--- src/rtl/conv3x3_filter.sv ---
// conv3x3_filter
// Pipelined 3x3 convolution stage placed after the window fetch memory.
// Each valid window is multiplied by a signed 8-bit kernel, summed,
// arithmetically right-shifted and saturated to an unsigned 8-bit pixel,
// which is written to the result memory through pixelw/wr. A frame
// counter tracks IMG_W*IMG_H accepted windows, so the block also reports
// frame completion.
//
// State table:
//   IDLE  | waiting for start; in_valid ignored
//   RUN   | accepting windows, counting them toward IMG_W*IMG_H
//   DRAIN | frame fully accepted; waiting for the pipeline to empty
//   DONE  | frame complete; done=1 until the next start
//
// Ports:
//   clk                 rising-edge clock
//   rst_n               asynchronous active-low reset
//   start               one-cycle pulse; arms a frame from IDLE or DONE
//   in_valid            window on pixelr1..pixelr9 is valid this cycle
//   pixelr1..pixelr9    unsigned window pixels, row-major, top-left first
//   pixelw              filtered pixel (0 whenever wr=0)
//   wr                  write strobe for pixelw
//   busy                high in RUN and DRAIN
//   done                high in DONE
module conv3x3_filter #(
  parameter logic signed [7:0] K0 = 8'sd1,
  parameter logic signed [7:0] K1 = 8'sd2,
  parameter logic signed [7:0] K2 = 8'sd1,
  parameter logic signed [7:0] K3 = 8'sd2,
  parameter logic signed [7:0] K4 = 8'sd4,
  parameter logic signed [7:0] K5 = 8'sd2,
  parameter logic signed [7:0] K6 = 8'sd1,
  parameter logic signed [7:0] K7 = 8'sd2,
  parameter logic signed [7:0] K8 = 8'sd1,
  parameter int SHIFT = 4,
  parameter int IMG_W = 256,
  parameter int IMG_H = 256
) (
  input  logic       clk,
  input  logic       rst_n,
  input  logic       start,
  input  logic       in_valid,
  input  logic [7:0] pixelr1,
  input  logic [7:0] pixelr2,
  input  logic [7:0] pixelr3,
  input  logic [7:0] pixelr4,
  input  logic [7:0] pixelr5,
  input  logic [7:0] pixelr6,
  input  logic [7:0] pixelr7,
  input  logic [7:0] pixelr8,
  input  logic [7:0] pixelr9,
  output logic [7:0] pixelw,
  output logic       wr,
  output logic       busy,
  output logic       done
);

  localparam int TOTAL = IMG_W * IMG_H;
  localparam int CNT_W = $clog2(TOTAL + 1);
  localparam logic [CNT_W-1:0] CNT_LAST = CNT_W'(TOTAL - 1);
  localparam logic [CNT_W-1:0] CNT_ONE  = CNT_W'(1);

  typedef enum logic [1:0] {
    IDLE  = 2'd0,
    RUN   = 2'd1,
    DRAIN = 2'd2,
    DONE  = 2'd3
  } state_t;

  state_t state, state_nx;
  logic [CNT_W-1:0] cnt;
  logic accept;
  logic cnt_clr;
  logic pipe_busy;

  logic [7:0] pix [9];
  logic signed [7:0] kern [9];

  assign pix[0] = pixelr1;
  assign pix[1] = pixelr2;
  assign pix[2] = pixelr3;
  assign pix[3] = pixelr4;
  assign pix[4] = pixelr5;
  assign pix[5] = pixelr6;
  assign pix[6] = pixelr7;
  assign pix[7] = pixelr8;
  assign pix[8] = pixelr9;

  assign kern[0] = K0;
  assign kern[1] = K1;
  assign kern[2] = K2;
  assign kern[3] = K3;
  assign kern[4] = K4;
  assign kern[5] = K5;
  assign kern[6] = K6;
  assign kern[7] = K7;
  assign kern[8] = K8;

  // Pipeline registers with their valid bits
  logic signed [16:0] prod [9];
  logic signed [18:0] row_sum [3];
  logic signed [20:0] total_c;
  logic signed [20:0] scaled;
  logic [7:0] sat;
  logic v1, v2, v3, v4;

  // --------------------------------------------------------------------
  // Control FSM
  // --------------------------------------------------------------------
  always_ff @(posedge clk or negedge rst_n) begin
    if (!rst_n) begin
      state <= IDLE;
    end else begin
      state <= state_nx;
    end
  end

  always_comb begin
    state_nx = state;
    accept   = 1'b0;
    cnt_clr  = 1'b0;
    case (state)
      IDLE, DONE: begin
        if (start) begin
          state_nx = RUN;
          cnt_clr  = 1'b1;
        end
      end
      RUN: begin
        if (in_valid) begin
          accept = 1'b1;
          // Leave RUN on the same edge the final window is captured.
          if (cnt == CNT_LAST) begin
            state_nx = DRAIN;
          end
        end
      end
      DRAIN: begin
        // Output register is excluded, so DONE lands one cycle after
        // the final wr pulse.
        if (!pipe_busy) begin
          state_nx = DONE;
        end
      end
      default: state_nx = IDLE;
    endcase
  end

  assign pipe_busy = v1 | v2 | v3 | v4;
  assign busy      = (state == RUN) || (state == DRAIN);
  assign done      = (state == DONE);

  always_ff @(posedge clk or negedge rst_n) begin
    if (!rst_n) begin
      cnt <= '0;
    end else if (cnt_clr) begin
      cnt <= '0;
    end else if (accept) begin
      cnt <= cnt + CNT_ONE;
    end
  end

  // --------------------------------------------------------------------
  // Datapath
  // --------------------------------------------------------------------
  // Stage 1: pixel * coefficient, pixel zero-extended to stay unsigned.
  always_ff @(posedge clk or negedge rst_n) begin
    if (!rst_n) begin
      v1 <= 1'b0;
      for (int i = 0; i < 9; i++) begin
        prod[i] <= '0;
      end
    end else begin
      v1 <= accept;
      for (int i = 0; i < 9; i++) begin
        prod[i] <= 17'(signed'({1'b0, pix[i]})) * 17'(kern[i]);
      end
    end
  end

  // Stage 2: one sum per kernel row.
  always_ff @(posedge clk or negedge rst_n) begin
    if (!rst_n) begin
      v2 <= 1'b0;
      for (int r = 0; r < 3; r++) begin
        row_sum[r] <= '0;
      end
    end else begin
      v2 <= v1;
      for (int r = 0; r < 3; r++) begin
        row_sum[r] <= 19'(prod[3*r]) + 19'(prod[3*r+1]) + 19'(prod[3*r+2]);
      end
    end
  end

  // Stage 3: total and normalisation; >>> floors toward -infinity.
  assign total_c = 21'(row_sum[0]) + 21'(row_sum[1]) + 21'(row_sum[2]);

  always_ff @(posedge clk or negedge rst_n) begin
    if (!rst_n) begin
      v3     <= 1'b0;
      scaled <= '0;
    end else begin
      v3     <= v2;
      scaled <= total_c >>> SHIFT;
    end
  end

  // Stage 4: clamp to 0..255.
  always_ff @(posedge clk or negedge rst_n) begin
    if (!rst_n) begin
      v4  <= 1'b0;
      sat <= '0;
    end else begin
      v4 <= v3;
      if (scaled[20]) begin
        sat <= 8'h00;
      end else if (scaled > 21'sd255) begin
        sat <= 8'hFF;
      end else begin
        sat <= scaled[7:0];
      end
    end
  end

  // Output register; pixelw is forced to zero between writes.
  always_ff @(posedge clk or negedge rst_n) begin
    if (!rst_n) begin
      wr     <= 1'b0;
      pixelw <= 8'h00;
    end else begin
      wr     <= v4;
      pixelw <= v4 ? sat : 8'h00;
    end
  end

endmodule

--- config.mk ---
export PLATFORM = ihp-sg13g2
export DESIGN_NAME = conv3x3_filter
export DESIGN_NICKNAME = d
export VERILOG_FILES = /design/src/rtl/conv3x3_filter.sv
export SDC_FILE = /design/constraint.sdc
export NUM_CORES = 1
export LEC_CHECK = 0
export BUFFER_PORTS_ARGS = -buffer_cell sg13g2_buf_4
export CAP_MARGIN = 10
export CELL_PAD_IN_SITES_DETAIL_PLACEMENT = 1
export CELL_PAD_IN_SITES_GLOBAL_PLACEMENT = 1
export CORE_MARGIN = 20
export CORE_UTILIZATION = 40
export DETAILED_ROUTE_END_ITERATION = 10
export PLACE_DENSITY_LB_ADDON = 0.08
export SYNTH_ARGS = -nofsm -noshare
export SYNTH_HDL_FRONTEND = slang
export SYNTH_SLANG_ARGS = --single-unit
--- constraint.sdc ---
create_clock -name clk -period 4.2 [get_ports clk]
set_input_delay 0.21 -clock clk [delete_from_list [all_inputs] [get_ports clk]]
set_output_delay 0.21 -clock clk [all_outputs]
set_load 0.03 [all_outputs]
# Word level (Yosys, flattened, before mapping)
# Cells that the tools add are included.
# W data, S select, Z words.
dict set report totals {
  ram_bits 0
  romBits 0
  out_inout_bits 11
  ff_bits 156
  in_bits 76
  memories 0
  latch_bits 0
}
dict set report op_classes {
  n_eq_ne 8
  addsub 9
  n_reduce_logical 5
  bitwise 3
  mul 0
  shift 0
  n_mux 14
  order_cmp 1
  n_div 0
}
# cell n
set op_table {}
lappend op_table {{$mux W17} 2}
lappend op_table {{$mux W8} 3}
lappend op_table {{$add A10 B8 Y11} 2}
lappend op_table {{$add A8 B9 Y10} 2}
lappend op_table {{$add A17 B1 Y17 const B} 1}
lappend op_table {{$eq A17 B16 Y1 const B} 1}
lappend op_table {{$add A13 B11 Y14} 1}
lappend op_table {{$add A11 B12 Y13} 1}
lappend op_table {{$add A11 B9 Y12} 1}
lappend op_table {{$add A9 B10 Y11} 1}
lappend op_table {{$gt A10 B8 Y1 const B} 1}
lappend op_table {{$mux W2} 4}
lappend op_table {{$ne A2 B2 Y1 const B} 4}
lappend op_table {{$pmux W2 S3} 1}
lappend op_table {{$eq A2 B2 Y1 const B} 2}
lappend op_table {{$mux W1} 4}
lappend op_table {{$reduce_and A4 Y1} 1}
lappend op_table {{$or A1 B1 Y1} 3}
lappend op_table {{$eq A2 B1 Y1 const B} 1}
lappend op_table {{$logic_not A2 Y1} 1}
lappend op_table {{$reduce_bool A2 Y1} 1}
lappend op_table {{$reduce_or A2 Y1} 1}
lappend op_table {{$logic_or A1 B1 Y1} 1}

# Logic depth before layout (Yosys ltp)
# Gate-level depths: netlist of the first run.
dict set report logic_depth {
  ltp_word 5
  mapped_depth 13
  ltp_nobuf 11
}

# Least setup slack after synthesis of the first run
# OpenSTA, ideal clock, no wires.
dict set report synth_path {
  kind {register -> register}
  startpoint {register prod[121] (netlist bit)}
  endpoint {register row_sum[46] (netlist bit)}
  path_slack_ns 2.286
  path_buffers 2
  stages_incl_launch_ff 14
  arrival_ns 1.791
  synth_period_minus_slack_ns 1.914
  cell_sequence {dfrbpq_1 -> xnor2_1 -> xnor2_1 -> o21ai_1 -> nand3_1 -> a22oi_1 -> and3_1 -> buf_8 -> a22oi_1 -> and3_1 -> buf_2 -> mux2_1 -> nand4_1 -> xnor2_1}
}
dict set report synth_via {
  elab_chain_len 2
}
# item line
set synth_rtl {}
lappend synth_rtl {{start, declared} 100} ;# logic signed [16:0] prod [9];
lappend synth_rtl {{start signal, assigned by index} 176} ;# prod[i] <= 17'(signed'({1'b0, pix[i]})) * 17'(kern[i]);
lappend synth_rtl {{$add A8 B9 Y10} 191} ;# row_sum[r] <= 19'(prod[3*r]) + 19'(prod[3*r+1]) + 19'(prod[3*r+2]);
lappend synth_rtl {{$add A10 B8 Y11} 191}
lappend synth_rtl {{end signal, assigned by index} 191}
lappend synth_rtl {{end, declared} 101} ;# logic signed [18:0] row_sum [3];
# No other way between the ends.
# A chain may end at the register's enable or synchronous reset.

# Final worst setup path of the first run
# Same ends and word-level chain as after synthesis.

==> impl_metrics.toml, run 1 <==
[run_status]
status = "finished with violations"
violations = "fanout limit"

[worst_setup_path]
path_max_fanout = 6
crit_path_top_delay_cell = "and3_1"
cpPeakStageDelay_ps = 260
reg2regPathDepth = 11
reg2reg_slack_ps = 2000
end_kind = "flop"
required_ps = 4450
timing.rr.end = "row_sum[46]"
critical_path_class = "reg2reg"
critPathLaunchType = "flop"
reg2reg_from = "prod[121]"
crit_chain = "xnor2_1 > xnor2_1 > o21ai_1 > nand3_1 > a22oi_1 > and3_1 > a22oi_1 > and3_1 > mux2_1 > nand4_1 > xnor2_1"
critPathArrivalTime_ps = 2440
cpMostUsedCell = "xnor2_1"

[global_routing]
grt_pass1_vias = 6262
grt_usage_pct = 6.460
overflow = 0
grt_start_max_net_pins = 17
grt_pass1_wl_um = 39180
grt_antenna_before_repair = 0

[route]
dr_wl_metal4_um = 460
totalWireLength_um = 24050
vias_per_cell = 5.873
highest_layer = "Metal4"
dr.pass1.iters = 4
ant_nets = 0
wl_metal2_um = 13900
avgRoutedWirePerCell_um = 24.39
vias = 5791
drt_first_iter_violations = 240
metal3WireLength_um = 9685
drc = 0

[logic_synthesis]
synth_top_area_share_pct = 54.16
synth_area_leaders = "dfrbpq_1 54%, xnor2_1 9.5%, nor2_1 4.4%"
synth_cell_types = 30
syn_area_mm2 = 0.01357
synth_area_leader_cell = "dfrbpq_1"
postSynthAreaPerCell_um2 = 17.65
syn_nets = 845
syn-instance-count = 769
synth_seq_cells = 150
seq_area_frac_synth_pct = 54.16
ys_warn_count = 1

[clock_network]
cts.path.max_buffers = 3
cts-root-buf = "buf_8"
cts.sinks = 150
clk_transition_reported_paths_ps = 30
tritoncts = "done"
htreeDepth = 5
insertion_delay_ps = 370
cts-resized-gates = 0
numCtsBuffers = 49

[power_and_ir_drop]
power.internal_uw = 3868
ir_worst_vdd_uv = 8093
power.switching_uw = 1130
switching_share_pct = 22.60
p_leak_uw = 1.053
p_clk_share_pct = 32.4
pwr-share-comb_pct = 20.5
seqPwrFrac_pct = 47.1
p_per_area_mw_per_mm2 = 285.1

[timing]
slew_headroom_pct = 85.82
hold_viol_final = 0
max_freq_mhz = 455.6
slew_violations = 0
fin_skew_ps = 4.108
setup_tns_ps = 0
tightest_slew_ps = 355.6
setup_viol = 0
layout_min_cycle_time_ps = 2195
holdWs_ps = 38.53
rsz0062_at_grt = "false"
drv_fanout = 1
fin_crit_sh_pct = 52.27

[die]
core_area_mm2 = 0.03336
nWellTaps = 0
initial_utilization_pct = 40.68
dieHeight_um = 224.2
die_w_um = 224.2
die_area_mm2 = 0.05026
ios = 87
core.rowCount = 48

[final_layout]
area_growth_syn_to_layout_pct = 29.23
drive_gt1_share_pct = 14.40
final_common_cell = "dfrbpq_1"
final_nets = 1054
layout_common_cells = "150 x dfrbpq_1, 89 x xnor2_1, 86 x buf_4, 83 x nor2_1, 73 x dlygate4sd3_1"
postLayoutCoreUtil_pct = 52.57
antenna_cells = 0

[job]
cap_violations = 0

[worst_hold_path]
hold_class = "in2async"

[place]
io_buffers = 86
dpl.hpwl_um = 17650
gp_congestion = 0.5354
==> worst max-delay path: cells and delay by family, from the launching register on <==
kind,cells,cell delay [ps]
AO/OA/AOI/OAI,3,580
XOR/XNOR,3,400
flip-flops,1,190
multiplexers,1,150
AND/OR/NAND/NOR,4,760
==> logic make-up after synthesis <==
family / synth area share, %
buffers and inverters: 3.236
xor gates and xnor gates: 12.62
muxes: 1.203
DFF: 54.16
AOI/OAI and AO/OA: 12.32
and+or+nand+nor: 16.46
==> layout make-up <==
class | count | area, um2
clock buffer | 49 | 1504
clock inverter | 10 | 54.43
fill | 2082 | 15820
inverter | 36 | 196.0
multi-input combinational | 553 | 5782
sequential | 150 | 7348
timing repair buffer | 188 | 2651
==> flip-flops by register name, summed over array words and instances, names as in the netlist <==
signal   count
scaled       8
wr           1
v4           1
cnt         17
v2           1
row_sum     30
v1           1
pixelw       8
v3           1
sat          8
state        2
prod        72
==> per-layer routing <==
| layer | GRT usage (%) | vias up |
|---|---|---|
| Metal2 | 17.26 | 2554 |
| Metal1 | - | 3132 |
| Metal5 | 0 | - |
| Metal3 | 9.431 | 105 |
| Metal4 | 0.02613 | 0 |
==> power groups by stage <==
stage                     Clock [uW]  Combinational [uW]  Sequential [uW]
after floorplan                    0                 755             2340
after global placement             0                 955             2360
after detailed placement           0                 989             2370
after CTS                       1650                1040             2360
after global routing            1720                1150             2380
final                           1620                1030             2350
==> repair_timing <==
action	in CTS	in global routing
endpoints found under the hold margin	73	0
hold buffers	73	0
setup buffers	0	0
==> metrics by stage <==
| step | instance area, um2 | setup slack (ps) | cells | total power [uW] |
|---|---|---|---|---|
| after floorplan | 13570 | 2286 | 769 | 3098 |
| after global placement | 14790 | 2098 | 854 | 3317 |
| after detailed placement | 14790 | 2005 | 854 | 3360 |
| after CTS | 17540 | 1995 | 986 | 5047 |
| after global routing | 17540 | 1777 | 986 | 5246 |
| final | 17540 | 2005 | 986 | 4999 |
==> worst max-delay path by stage <==
stage,slack [ps],end,startpoint
finish,2000,row_sum[46],prod[121]
global route,1780,row_sum[28],prod[71]
CTS,2000,row_sum[46],prod[121]
detailed placement,2010,row_sum[46],prod[121]
global placement,2100,row_sum[46],prod[121]
floorplan,2290,row_sum[46],prod[121]
==> Yosys cell counts <==
cell      number
dfrbpq_1     150
xnor2_1       89
nor2_1        83
nand2_1       58
o21ai_1       52
a21oi_1       48
inv_1         36
xor2_1        29
buf_1         27
a22oi_1       23
a21o_1        20
and2_1        20
nand3_1       19
nor3_1        17
nor2b_1       16
or2_1         16
a221oi_1      15
nand2b_1      12
mux2_1         9
and3_1         7
nand4_1        7
a21oi_2        3
nand3b_1       3
nor4_1         2
nor4_2         2
or2_2          2
buf_2          1
buf_4          1
buf_8          1
or3_1          1
(Power assumes the default switching activity.)
==> run 2, diff against run 1 <==
--- a/config.mk
+++ b/config.mk
@@ -5,6 +5,7 @@
 export SDC_FILE = /design/constraint.sdc
 export NUM_CORES = 1
 export LEC_CHECK = 0
+export ABC_AREA = 1
 export BUFFER_PORTS_ARGS = -buffer_cell sg13g2_buf_4
 export CAP_MARGIN = 10
 export CELL_PAD_IN_SITES_DETAIL_PLACEMENT = 1
==> constraint.sdc (replaced) <==
create_clock -name clk -period 2.3 [get_ports clk]
set_input_delay 0.115 -clock clk [delete_from_list [all_inputs] [get_ports clk]]
set_output_delay 0.115 -clock clk [all_outputs]
set_load 0.03 [all_outputs]
==> impl_metrics.toml, run 2 <==
[run_status]
status = "finished with violations"
violations = "fanout limit"

[logic_synthesis]
synth_top_area_share_pct = 63.35
synth_seq_cells = 150
postSynthAreaPerCell_um2 = 19.27
synth_comb_area_leader = "simple AND/OR/NAND/NOR gates"
synth_cell_types = 22
syn_nets = 678
seq_area_frac_synth_pct = 63.35
ys.flop_type = "dfrbpq_1"
synth_xor_area_share_pct = 14.14
yosys-top-cells-count = "150 x dfrbpq_1, 131 x nand2_1, 78 x xor2_1"
syn-instance-count = 602
syn_area_mm2 = 0.01160
synthMuxAreaShare_pct = 0
synth_area_leader_cell = "dfrbpq_1"
synth_area_leaders = "dfrbpq_1 63%, xor2_1 9.8%, nand2_1 8.2%"
ys_warn_count = 1
synth-compound-area-share_pct = 3.425
synthSimpleGateAreaFrac_pct = 15.89
yosysMostFrequentCell = "dfrbpq_1"

[route]
avgRoutedWirePerCell_um = 20.86
ant_nets = 0
vias = 4342
dr.pass1.iters = 4
drc = 0
totalWireLength_um = 17630
drt_first_iter_violations = 110
vias_per_cell = 5.138

[clock_network]
tritoncts = "done"
clk_transition_reported_paths_ps = 30
cts.sinks = 150
cts.path.max_buffers = 3
cts-root-buf = "buf_8"
numCtsBuffers = 49
cts_hold_buf = 73
cts_setup_buffers = 0
insertion_delay_ps = 370
htreeDepth = 5
cts-resized-gates = 0

[global_routing]
overflow = 0
grt_pass1_vias = 4974
grt_usage_pct = 5.643
grt_antenna_before_repair = 0
grt_start_max_net_pins = 17
grt_pass1_wl_um = 29440

[power_and_ir_drop]
p_per_area_mw_per_mm2 = 570.4
ir_worst_vdd_uv = 10440
p_leak_uw = 0.8494
total_power_uw = 9002

[worst_setup_path]
reg2regPathDepth = 12
critPathArrivalTime_ps = 1810
critPathLaunchType = "flop"
path_max_fanout = 3
timing.rr.end = "cnt[16]"
required_ps = 2540
reg2reg_slack_ps = 740
end_kind = "flop"
critical_path_class = "reg2reg"
reg2reg_from = "cnt[2]"

[timing]
max_freq_mhz = 639.9
setup_viol = 0
slew_violations = 0
hold_viol_final = 0
setup_tns_ps = 0
drv_fanout = 1
slew_headroom_pct = 90.51
fin_skew_ps = 4.071
holdWs_ps = 66.32
tightest_slew_ps = 237.9
layout_min_cycle_time_ps = 1563
fin_crit_sh_pct = 67.94
rsz0062_at_grt = "false"

[final_layout]
finish.instance_area_mm2 = 0.01578
final_nets = 913
regMostFlops = "prod"
final_common_cell = "dfrbpq_1"
layout_common_cells = "150 x dfrbpq_1, 131 x nand2_1, 86 x buf_4, 78 x xor2_1, 74 x inv_1"
area_growth_syn_to_layout_pct = 36.06
drive_gt1_share_pct = 18.46
largest_reg_flops = 72
antenna_cells = 0
top_regs = "prod (72), row_sum (30), cnt (17)"
final_cells = 845

[die]
ios = 87
die_w_um = 210.3
nWellTaps = 0
dieHeight_um = 210.3
die_area_mm2 = 0.04422
initial_utilization_pct = 41.04
core_area_mm2 = 0.02826
core.rowCount = 44

[place]
io_buffers = 86
gp_congestion = 0.5260
dp.cells = 713
place_area_mm2 = 0.01303
dpl.hpwl_um = 12760

[worst_hold_path]
hold_class = "in2async"

[job]
cap_violations = 0
-- run 2: cell count changes in the layout (fill, tap and decap cells not counted), moves of 24 or more --
| cell | change |
|---|---|
| xnor2_1 | -54 |
| xor2_1 | +49 |
| inv_1 | +28 |
| o21ai_1 | -24 |
| a21oi_1 | -39 |
| nand2_1 | +73 |
| nor2_1 | -52 |
-- run 2: power by group --
part           total, uW  internal (uW)  switching [uW]
clock network       2940           2070             866
registers           4320           4190             131
logic               1740            847             896
total               9000           7110            1890
-- run 2: logic make-up after synthesis --
logic type,count (synthesis)
DFF,150
AOI/OAI and AO/OA,42
buffers and inverters,67
xor gates and xnor gates,113
and+or+nand+nor,230
-- run 2: area by class of cell --
cell class	instances	area [um2]
flip-flops and latches	150	7348
inverters	65	355.6
multi-input cells	385	3881
clock inverters	10	54.43
clock buffers	49	1504
fillers	1703	12480
repair buffers	186	2638
-- run 2: metal layers --
layer	share of wire, %	wire length [um]	track usage [%]
Metal3	42	7448	8.787
Metal4	0.28	50	0
Metal5	0	0	0
Metal2	57	10130	14.42
-- run 2: how the worst max path moves through the flow --
stage	from	to	slack (ps)	depth (start not counted)
4_1_cts	prod[2]	row_sum[8]	670	16
5_1_grt	prod[2]	row_sum[8]	460	16
3_5_place_dp	prod[2]	row_sum[8]	700	16
2_1_floorplan	prod[104]	row_sum[46]	940	16
6_report	cnt[2]	cnt[16]	740	12
3_3_place_gp	prod[2]	row_sum[8]	730	16
-- run 2: through the flow --
step | setup slack, ps | util, %
after detailed placement | 695.9 | 46.11
after CTS | 668.2 | 55.84
after global routing | 458.5 | 55.84
after floorplan | 940.3 | -
final | 737.4 | 55.84
after global placement | 725.7 | 46.11
-- run 2: critical path, cell delays in order, from the launching register on --
cell,delay [ps]
dfrbpq_1,200
nand4_1,230
nor2_2,80
nand4_1,140
nor4_2,160
nand2_2,90
nor2_2,90
nand2_2,80
nor2_2,90
nand2_2,80
nor2b_2,80
o21ai_1,70
a21oi_1,60
==> run 3, diff against run 2 <==
==> constraint.sdc (replaced) <==
create_clock -name clk -period 1.39 [get_ports clk]
set_input_delay 0.0695 -clock clk [delete_from_list [all_inputs] [get_ports clk]]
set_output_delay 0.0695 -clock clk [all_outputs]
set_load 0.03 [all_outputs]
==> impl_metrics.toml, run 3 (synthesis results as in run 2) <==
[run_status]
status = "finished with violations"
violations = "fanout limit, setup timing"

[die]
die_area_mm2 = 0.04422
nWellTaps = 0
core.rowCount = 44
core_area_mm2 = 0.02826
ios = 87
die_w_um = 210.3
dieHeight_um = 210.3
initial_utilization_pct = 41.04

[route]
wl_metal2_um = 11940
avgRoutedWirePerCell_um = 21.32
dr_wl_metal4_um = 148
ant_nets = 0
drc = 0
totalWireLength_um = 20250
vias_per_cell = 4.973
highest_layer = "Metal4"
metal3WireLength_um = 8168
vias = 4724
dr.pass1.iters = 4
drt_first_iter_violations = 134

[clock_network]
clk_transition_reported_paths_ps = 30
insertion_delay_ps = 370
cts-root-buf = "buf_8"
htreeDepth = 5
cts.sinks = 150
numCtsBuffers = 49
tritoncts = "done"
cts.path.max_buffers = 3

[power_and_ir_drop]
pwr-share-comb_pct = 22.5
power.switching_uw = 3452
p_leak_uw = 0.7746
p_clk_share_pct = 31.4
ir_worst_vdd_uv = 12580
switching_share_pct = 22.19
p_per_area_mw_per_mm2 = 923.9
power.internal_uw = 12100
seqPwrFrac_pct = 46.1

[timing]
max_freq_mhz = 654.9
drv_fanout = 1
hold_viol_final = 0
tightest_slew_ps = 267.6
setup_viol = 17
layout_min_cycle_time_ps = 1527
fin_skew_ps = 4.855
slew_violations = 0
fin_crit_sh_pct = 109.9
worst_slack_ps = -137.0
rsz0062_at_grt = "true"
slew_headroom_pct = 89.33

[global_routing]
grt_antenna_before_repair = 0
grt_start_max_net_pins = 17
grt_pass1_wl_um = 32860
grt_usage_pct = 6.351
overflow = 0
grt_pass1_vias = 5313

[final_layout]
largest_reg_flops = 72
regMostFlops = "prod"
final_nets = 1018
area_growth_syn_to_layout_pct = 45.14
drive_gt1_share_pct = 24.74
finish.instance_area_mm2 = 0.01684
final_common_cell = "dfrbpq_1"
top_regs = "prod (72), row_sum (30), cnt (17)"
layout_common_cells = "137 x dfrbpq_1, 122 x buf_1, 87 x nand2_1, 86 x buf_4, 78 x xor2_1"
antenna_cells = 0
postLayoutCoreUtil_pct = 59.57

[place]
io_buffers = 86
place_area_mm2 = 0.01348
gp_congestion = 0.5289
dpl.hpwl_um = 13390

[worst_setup_path]
reg2reg_slack_ps = -140
critical_path_class = "reg2reg"
crit_path_top_delay_cell = "dfrbpq_1"
crit_chain = "nand4_1 > nor2_2 > nand4_1 > nor4_2 > nand2_2 > buf_1 > nor2_2 > nand2_2 > nor2_2 > nand2_2 > nor2b_2 > o21ai_1 > a21oi_1"
path_max_fanout = 3
required_ps = 1640
cpPeakStageDelay_ps = 180
critPathArrivalTime_ps = 1770
end_kind = "flop"
critPathLaunchType = "flop"

[job]
cap_violations = 0

[worst_hold_path]
hold_class = "in2reg"
run 3: cell count changes in the layout (fill, tap and decap cells not counted), moves of 6 or more:
| cell | previous run | this run |
|---|---|---|
| nand2_1 | 131 | 87 |
| dfrbpq_2 | 0 | 13 |
| buf_1 | 26 | 122 |
| buf_2 | 1 | 7 |
| nor2_1 | 31 | 24 |
| nor2_2 | 3 | 10 |
| nand2_2 | 14 | 58 |
| dfrbpq_1 | 150 | 137 |
run 3: cell type report:
cell class | count | area, um2
fillers | 1727 | 11430
flip-flops and latches | 150 | 7372
multi-input cells | 385 | 4101
repair buffers | 291 | 3446
clock buffers | 49 | 1504
inverters | 65 | 359.3
clock inverters | 10 | 54.43
run 3: metrics by stage:
step           cells  TNS (ps)  hold slack (ps)  power [uW]  setup slack (ps)
2_1_floorplan    602         0            101.7        9285             30.30
3_3_place_gp     773    -485.5            161.4       10090            -104.6
3_5_place_dp     773     -1069            161.6       10190            -144.2
4_1_cts          937    -623.8            139.0       15380            -105.6
5_1_grt          950     -3861            129.5       16350            -310.1
6_report         950     -1067            166.8       15550            -137.0
run 3: power by group through the flow:
stage                     clock, uW  combinational, uW  sequential (uW)
after global placement            0               2920             7170
after floorplan                   0               2090             7200
final                          4880               3500             7170
after CTS                      4960               3270             7160
after global routing           5190               3930             7220
after detailed placement          0               3000             7200
run 3: path summary, 6_finish.rpt:
path / from / end / cells after the start
setup / recovery: cnt[3] / cnt[16] / 13
hold / removal: pixelr9[6] / prod[6] / 2
setup reg to reg: cnt[3] / cnt[16] / 13
hold reg to reg: scaled[6] / sat[6] / 0
max in group asynchronous: rst_n / pixelw[1] / 5
min in group asynchronous: rst_n / prod[127] / 2
run 3: what timing repair did:
item	CTS	global route
gates resized for setup	29	48
endpoints found under the setup margin	13	29
setup buffers	32	21
cloned	0	0
hold buffers	75	0
endpoints found under the hold margin	76	0
pin swaps	14	29
run 3: worst max-delay path, delay by kind of cell, from the launching register on:
kind | cells | cell delay [ps]
flops | 1 | 180
buf+inv | 1 | 90
compound gates | 2 | 130
simple gates | 10 | 1010
run 3: metal layers:
metal / vias up / GRT usage, %
Metal3: 16 / 9.411
Metal5: - / 0
Metal2: 2040 / 16.81
Metal4: 0 / 0.02992
Metal1: 2668 / -
